[config.mk]
export PLATFORM = asap7
export DESIGN_NAME = calc_method_select_flat
export DESIGN_NICKNAME = d
export VERILOG_FILES = /design/src/rtl/calc_method_select_if.sv /design/src/rtl/calc_method_select.sv /design/src/flat_wrapper.sv
export SDC_FILE = /design/constraint.sdc
export NUM_CORES = 1
export LEC_CHECK = 0
export BUFFER_PORTS_ARGS = -buffer_cell BUFx4_ASAP7_75t_R
export CAP_MARGIN = 30
export CORE_MARGIN = 1
export CORE_UTILIZATION = 46
export CORNER = WC
export DETAILED_ROUTE_END_ITERATION = 10
export GPL_TIMING_DRIVEN = 0
export PLACE_DENSITY = 0.75
export SYNTH_ARGS = -nofsm -noshare
export SYNTH_HDL_FRONTEND = slang
export SYNTH_SLANG_ARGS = --single-unit
[constraint.sdc]
# times in ps, capacitances in fF
create_clock -name clk -period 935 [get_ports clk]
set_clock_uncertainty 15 [all_clocks]
set_input_delay 187 -clock clk [delete_from_list [all_inputs] [get_ports clk]]
set_output_delay 187 -clock clk [all_outputs]
set_load 2 [all_outputs]
[src/rtl/calc_method_select_if.sv]
// Signal bundle between the front-panel buttons / calculation controller and the
// method selector: raw button levels and clear in, selection state out.
interface calc_method_select_if;
    logic       btn_next;
    logic       btn_prev;
    logic       btn_confirm;
    logic       clear;
    logic [2:0] method_sel;
    logic       method_valid;
    logic       locked;

    modport master (
        output btn_next,
        output btn_prev,
        output btn_confirm,
        output clear,
        input  method_sel,
        input  method_valid,
        input  locked
    );

    modport slave (
        input  btn_next,
        input  btn_prev,
        input  btn_confirm,
        input  clear,
        output method_sel,
        output method_valid,
        output locked
    );
endinterface

[src/rtl/calc_method_select.sv]
// Calculation method selector: three synchronized, debounced push-buttons step a
// wrapping method index and lock it in; the calculation controller unlocks via clear.
module calc_method_select #(
    parameter int DEBOUNCE_CYCLES = 1_000_000,
    parameter int NUM_METHODS     = 5
) (
    input  logic                 clk,
    input  logic                 rst_n,
    calc_method_select_if.slave  bus
);

    localparam int BTN_NEXT    = 0;
    localparam int BTN_PREV    = 1;
    localparam int BTN_CONFIRM = 2;
    localparam int NUM_BTNS    = 3;

    localparam int                CNT_W    = (DEBOUNCE_CYCLES > 1) ? $clog2(DEBOUNCE_CYCLES) : 1;
    localparam logic [CNT_W-1:0]  CNT_LAST = CNT_W'(DEBOUNCE_CYCLES - 1);
    localparam logic [2:0]        SEL_LAST = 3'(NUM_METHODS - 1);

    typedef enum logic {
        SELECT = 1'b0,
        LOCKED = 1'b1
    } state_t;

    logic [NUM_BTNS-1:0] btn_raw;
    logic [NUM_BTNS-1:0] press;

    assign btn_raw[BTN_NEXT]    = bus.btn_next;
    assign btn_raw[BTN_PREV]    = bus.btn_prev;
    assign btn_raw[BTN_CONFIRM] = bus.btn_confirm;

    for (genvar gi = 0; gi < NUM_BTNS; gi++) begin : g_btn
        logic             sync1_reg;
        logic             sync2_reg;
        logic             level_reg;
        logic             press_reg;
        logic [CNT_W-1:0] cnt_reg;

        // The press pulse is raised on the same edge that the debounced level rises,
        // so a release (1->0 acceptance) never produces a pulse.
        always_ff @(posedge clk or negedge rst_n) begin
            if (!rst_n) begin
                sync1_reg <= 1'b0;
                sync2_reg <= 1'b0;
                level_reg <= 1'b0;
                press_reg <= 1'b0;
                cnt_reg   <= '0;
            end else begin
                sync1_reg <= btn_raw[gi];
                sync2_reg <= sync1_reg;
                press_reg <= 1'b0;
                if (sync2_reg == level_reg) begin
                    cnt_reg <= '0;
                end else if (cnt_reg == CNT_LAST) begin
                    cnt_reg   <= '0;
                    level_reg <= sync2_reg;
                    press_reg <= sync2_reg;
                end else begin
                    cnt_reg <= cnt_reg + CNT_W'(1);
                end
            end
        end

        assign press[gi] = press_reg;
    end

    state_t     state_reg, state_next;
    logic [2:0] sel_reg, sel_next;
    logic       valid_reg, valid_next;

    always_ff @(posedge clk or negedge rst_n) begin
        if (!rst_n) begin
            state_reg <= SELECT;
            sel_reg   <= '0;
            valid_reg <= 1'b0;
        end else begin
            state_reg <= state_next;
            sel_reg   <= sel_next;
            valid_reg <= valid_next;
        end
    end

    // Confirm outranks next/prev; opposing next+prev in one cycle cancel out.
    always_comb begin
        state_next = state_reg;
        sel_next   = sel_reg;
        valid_next = 1'b0;
        case (state_reg)
            SELECT: begin
                if (press[BTN_CONFIRM]) begin
                    state_next = LOCKED;
                    valid_next = 1'b1;
                end else if (press[BTN_NEXT] && !press[BTN_PREV]) begin
                    sel_next = (sel_reg >= SEL_LAST) ? 3'd0 : sel_reg + 3'd1;
                end else if (press[BTN_PREV] && !press[BTN_NEXT]) begin
                    sel_next = (sel_reg == 3'd0 || sel_reg > SEL_LAST) ? SEL_LAST : sel_reg - 3'd1;
                end
            end
            LOCKED: begin
                if (bus.clear) begin
                    state_next = SELECT;
                end
            end
            default: begin
                state_next = SELECT;
            end
        endcase
    end

    assign bus.method_sel   = sel_reg;
    assign bus.method_valid = valid_reg;
    assign bus.locked       = (state_reg == LOCKED);

endmodule
[src/flat_wrapper.sv]
// flat-port wrapper written by rule: the top's interface ports become plain ports
module calc_method_select_flat 
#(
    parameter int DEBOUNCE_CYCLES = 1_000_000,
    parameter int NUM_METHODS     = 5
)
  (clk, rst_n, bus_btn_next, bus_btn_prev, bus_btn_confirm, bus_clear, bus_method_sel, bus_method_valid, bus_locked);
  calc_method_select_if bus_i ();
  input  logic clk;
  input  logic rst_n;
  input wire logic [$bits(bus_i.btn_next)-1:0] bus_btn_next;
  input wire logic [$bits(bus_i.btn_prev)-1:0] bus_btn_prev;
  input wire logic [$bits(bus_i.btn_confirm)-1:0] bus_btn_confirm;
  input wire logic [$bits(bus_i.clear)-1:0] bus_clear;
  output wire logic [$bits(bus_i.method_sel)-1:0] bus_method_sel;
  output wire logic [$bits(bus_i.method_valid)-1:0] bus_method_valid;
  output wire logic [$bits(bus_i.locked)-1:0] bus_locked;
  assign bus_i.btn_next = bus_btn_next;
  assign bus_i.btn_prev = bus_btn_prev;
  assign bus_i.btn_confirm = bus_btn_confirm;
  assign bus_i.clear = bus_clear;
  assign bus_method_sel = bus_i.method_sel;
  assign bus_method_valid = bus_i.method_valid;
  assign bus_locked = bus_i.locked;
  calc_method_select #(.DEBOUNCE_CYCLES(DEBOUNCE_CYCLES), .NUM_METHODS(NUM_METHODS)) u_core (.clk(clk), .rst_n(rst_n), .bus(bus_i));
endmodule
== Yosys cells after proc, flatten, opt, wreduce, memory -nomap -nowiden ==
Index checks and enable logic that the tools add are counted.

* $add $sub $neg: 5
* $lt $le $gt $ge: 2
* Equality and inequality tests: 6
* Multiplexer cells: 20
* Bitwise gates (word level): 5
* Reduce and logical (&&, ||, !) cells: 11

{| class="wikitable"
|+ Operator list
! kind !! number
|-
| $mux W20 || 6
|-
| $add A20 B1 Y20 const B || 3
|-
| $eq A20 B20 Y1 const B || 3
|-
| $mux W3 || 4
|-
| $mux W1 || 9
|-
| $reduce_and A2 Y1 || 3
|-
| $not A1 Y1 || 5
|-
| $add A3 B1 Y3 const B || 1
|-
| $eq A1 B1 Y1 || 3
|-
| $ge A3 B3 Y1 const B || 1
|-
| $gt A3 B3 Y1 const B || 1
|-
| $logic_not A3 Y1 || 1
|-
| $reduce_and A3 Y1 || 1
|-
| $sub A3 B1 Y3 const B || 1
|-
| $logic_and A1 B1 Y1 || 2
|-
| $logic_not A1 Y1 || 2
|-
| $pmux W1 S2 || 1
|-
| $reduce_bool A2 Y1 || 1
|-
| $logic_or A1 B1 Y1 || 1
|}

* Register bits after elaboration: 77
* Logic and storage cells: 67

== Depth between registers and ports, before layout ==
* Depth in word-level cells: 5
* Mapped depth: 7
* Gate-level depth less buffers: 5

== Worst setup path after synthesis ==
No wires, ideal clock.

* Kind: register to register
* Start: reg u_core.g_btn[2].cnt_reg[0]
* End: reg u_core.g_btn[2].cnt_reg[17]
* Arrival time: 459.5 ps
* Required time: 887.6 ps
* Slack: 428.0 ps
* Stages on the path, launching flop included: 8
* Buffers on the path: 2
* Path through: DFFASRHQNx1 -> OR4x1 -> OR3x1 -> OR5x1 -> BUFx6f -> OAI21x1 -> OA211x2 -> BUFx6f

* Longest elaborated chain between the ends: 3
* Elaborated cells between the ends (all ways): 4
* Classes of those cells: add/sub: 1; eq/ne: 1; mux: 2

{| class="wikitable"
|+ Ends and longest elaborated chain
! what !! RTL line !! text
|-
| from (decl) || calc_method_select.sv:38 || <nowiki>logic [CNT_W-1:0] cnt_reg;</nowiki>
|-
| from (signal assigned) || calc_method_select.sv:60 || <nowiki>cnt_reg <= cnt_reg + CNT_W'(1);</nowiki>
|-
| $add A20 B1 Y20 or $eq A20 B20 Y1 (tied branches) || calc_method_select.sv:60, calc_method_select.sv:55 ||
|-
| $mux W20 (*) || calc_method_select.sv:55 || <nowiki>end else if (cnt_reg == CNT_LAST) begin</nowiki>
|-
| $mux W20 (*) || calc_method_select.sv:53 || <nowiki>if (sync2_reg == level_reg) begin</nowiki>
|}

Mark *: on every way between the ends. The rest lies on a longest branch, timed or not.
A chain may end at the register's enable or synchronous reset.

== Worst setup path after layout ==
Same ends and word-level chain as after synthesis.

==> key figures <==
Yosys
  – Seq/Total Area, Yosys: 52.89%
  – Synth cell types: 26
  – Mapped Cells: 356
  – Share of the synthesized area in the top cell type: 52.89%
  – Largest area contributor in the netlist: DFFASRHQNx1
  – Yosys warning total: 1
  – Area contributors post-synth: DFFASRHQNx1 (53%), AND3x1 (7.8%), NAND2x1 (6.7%)
  – #FFs+latches synth: 77
  – Avg Inst Size Synth: 0.1550 sq um
  – Synth Cell Area: 55.19 sq um

Global routing
  – Global-route wire length before repair: 1450 um
  – Total GRT Usage: 6.557%
  – Largest net degree at the start of global routing: 78
  – Grt total ovfl: 0
  – Vias in the first global route: 3389

Critical path
  – Reg-to-Reg End: u_core.g_btn[2].cnt_reg[17]$_DFF_PN0_
  – Critical Path Fanout Max: 8
  – R2R cell count: 7
  – Crit path kind: flip-flop to flip-flop
  – Setup crit start kind: flip-flop
  – Worst EP required: 985 ps
  – Worst setup EP type: flip-flop
  – Reg-to-reg slack, setup: 395 ps
  – Reg2reg start: u_core.g_btn[2].cnt_reg[0]$_DFF_PN0_
  – Worst EP arrival: 590 ps

Drt
  – Via density: 6.751
  – Wire per inst: 1.608 um
  – Drc violations: 0
  – Vias: 3632
  – Antenna Nets Post-Route: 0
  – 1st-iter DRT viols: 119
  – Final WL: 865 um
  – Router iterations before antenna repair: 3

Timing
  – Final min period: 540.2 ps
  – Fin. Hold Viols: 0
  – RSZ-0062 raised after global routing: false
  – Setup TNS Final: 0 ps
  – Worst-Margin Slew: 290.8 ps
  – FMAX: 1.851 GHz
  – Worst setup margin: 394.8 ps
  – Slew Limit Fails: 0
  – Setup violations, final: 0
  – Max-slew headroom: 9.113%
  – Worst Hold Slack: 50.75 ps
  – Fin crit share: 57.77%

Final layout
  – Largest register FFs: 60
  – Final nets: 459
  – P&R area growth vs syn: 15.67%
  – Commonest cells after routing, fill and taps aside: DFFASRHQNx1 (77), TIEHIx1 (77), AND3x1 (49), NAND2x1 (42), INVx1 (29)
  – Fillers: 580
  – Number of diodes: 0
  – Share of cells above drive strength 1: 18.78%

Clock tree
  – CTS max path bufs: 2
  – Worst-Skew Late Latency: 92 ps
  – Hold buffer count at cts: 0
  – CTS tree: built
  – Num CTS Buffers: 9
  – H-Tree Depth: 3
  – Sink Count: 77
  – Clock root cell: BUFx4
  – Post-CTS Setup Inserts: 0
  – Post_cts resized: 0
  – Worst-path clk slew: 37 ps

Power and ir drop
  – Psw: 31.60 uW
  – Share of power burned in registers: 42.7%
  – PwrDens: 1694 mW/mm^2
  – Pint: 75.92 uW
  – Worst vdd ir: 929.2 uV
  – Gate power share: 6.9%
  – Leak pwr: 0.6128 uW
  – Clock power share: 50.4%
  – Net Sw Frac: 29.22%

Die
  – Ports: 11
  – Die Span X: 12.95 um
  – Die Height: 12.95 um
  – Core ar.: 117.8 sq um
  – Std-Cell Rows: 40
  – Die Area: 167.8 sq um
  – Initial Utilization: 46.84%

Placed design
  – Dpl ws: 403.3 ps
  – GP Congestion: 0.5244
  – DP Wirelength: 589 um
  – I/O Buffers: 10

Run
  – Max-cap viol count: 0

Status
  – Outcome: finished, final reports clean

Hold path
  – Hold wc startpoint: u_core.g_btn[0].sync1_reg$_DFF_PN0_
  – Hold depth: 1
  – Hold WC Path Type: flip-flop to flip-flop
  – WHS Endpoint: u_core.g_btn[0].sync2_reg$_DFF_PN0_
==> synthesized netlist by cell type <==
| cell | instances |
|---|---|
| BUFx6f | 3 |
| AO221x1 | 1 |
| OR2x2 | 13 |
| TIEHIx1 | 1 |
| AO22x1 | 1 |
| AOI21x1 | 2 |
| AND3x1 | 49 |
| OR4x1 | 21 |
| AND4x1 | 9 |
| AND2x2 | 16 |
| OA21x2 | 3 |
| DFFASRHQNx1 | 77 |
| OAI21x1 | 13 |
| OR3x1 | 26 |
| INVx1 | 29 |
| OR5x1 | 6 |
| NAND2x1 | 42 |
| XNOR2x2 | 4 |
| XOR2x2 | 13 |
| AO21x1 | 3 |
| NOR2x1 | 9 |
| NOR3x1 | 1 |
| AND5x1 | 6 |
| BUFx2 | 4 |
| OA211x2 | 3 |
| AND3x2 | 1 |
==> worst max path at each step <==
| stage | cells past startpoint | from | to |
|---|---|---|---|
| after global routing | 7 | u_core.g_btn[2].cnt_reg[0]$_DFF_PN0_ | u_core.g_btn[2].cnt_reg[17]$_DFF_PN0_ |
| final | 7 | u_core.g_btn[2].cnt_reg[0]$_DFF_PN0_ | u_core.g_btn[2].cnt_reg[17]$_DFF_PN0_ |
| after detailed placement | 7 | u_core.g_btn[2].cnt_reg[0]$_DFF_PN0_ | u_core.g_btn[2].cnt_reg[17]$_DFF_PN0_ |
| after global placement | 7 | u_core.g_btn[2].cnt_reg[0]$_DFF_PN0_ | u_core.g_btn[2].cnt_reg[17]$_DFF_PN0_ |
| after CTS | 7 | u_core.g_btn[2].cnt_reg[0]$_DFF_PN0_ | u_core.g_btn[2].cnt_reg[17]$_DFF_PN0_ |
| after floorplan | 7 | u_core.g_btn[2].cnt_reg[0]$_DFF_PN0_ | u_core.g_btn[2].cnt_reg[17]$_DFF_PN0_ |
==> layer usage <==
metal | share of wire [%] | up-vias | wire length [um] | global-route usage, %
M1 | - | 1356 | - | -
M2 | 39 | 2088 | 338 | 14.67
M3 | 51 | 167 | 445 | 13.52
M4 | 7.2 | 21 | 62 | 1.819
M5 | 2.1 | 0 | 18 | 2.200
M6 | 0 | 0 | 0 | 0
M7 | 0 | - | 0 | 0
==> cell families (layout without fill, tap and decap cells) <==
group / count (synthesis) / count (layout) / synth area share [%]
AOI/OAI and AO/OA: 26 / 26 / 5.337
and+or+nand+nor: 199 / 199 / 33.13
xor gates and xnor gates: 17 / 17 / 4.941
other: 1 / 77 / 0.07926
DFF: 77 / 77 / 52.89
buffers and inverters: 36 / 62 / 3.620
==> per-stage QoR <==
step / cells / cell area, sq um / power, uW / utilization (%)
after floorplan: 432 / 58.51 / 52.50 / -
after global placement: 522 / 61.86 / 54.88 / 52.51
after detailed placement: 522 / 61.86 / 54.97 / 52.51
after CTS: 538 / 63.83 / 109.0 / 54.18
after global routing: 538 / 63.83 / 111.9 / 54.18
final: 538 / 63.83 / 108.1 / 54.18
==> area by class of cell <==
type	instances	area (sq um)	share of cell area, %
Tie cell	77	3.368	5.276
Buffer	7	0.7290	1.142
Tap cell	80	2.333	3.655
Sequential cell	77	29.19	45.73
Timing Repair Buffer	10	1.021	1.599
Inverter	29	1.268	1.987
Clock buffer	14	1.823	2.855
Multi-Input combinational cell	242	23.95	37.53
Clock inverter	2	0.1458	0.2284
==> power by group through the flow <==
| stage | combinational [uW] | sequential, uW | clock, uW |
|---|---|---|---|
| global route | 8.01 | 46.2 | 57.6 |
| floorplan | 5.14 | 47.4 | 0 |
| detailed placement | 7.46 | 47.5 | 0 |
| CTS | 7.49 | 46.2 | 55.4 |
| finish | 7.49 | 46.2 | 54.5 |
| global placement | 7.41 | 47.5 | 0 |
==> worst max-delay path, stage by stage (launching register included) <==
cell and delay, ps:
DFFASRHQNx1 127, OR4x1 89, OR3x1 75, OR5x1 84
BUFx6f 36, OAI21x1 17, OA211x2 45, BUFx6f 23
Power figures use the tool's default switching activity.
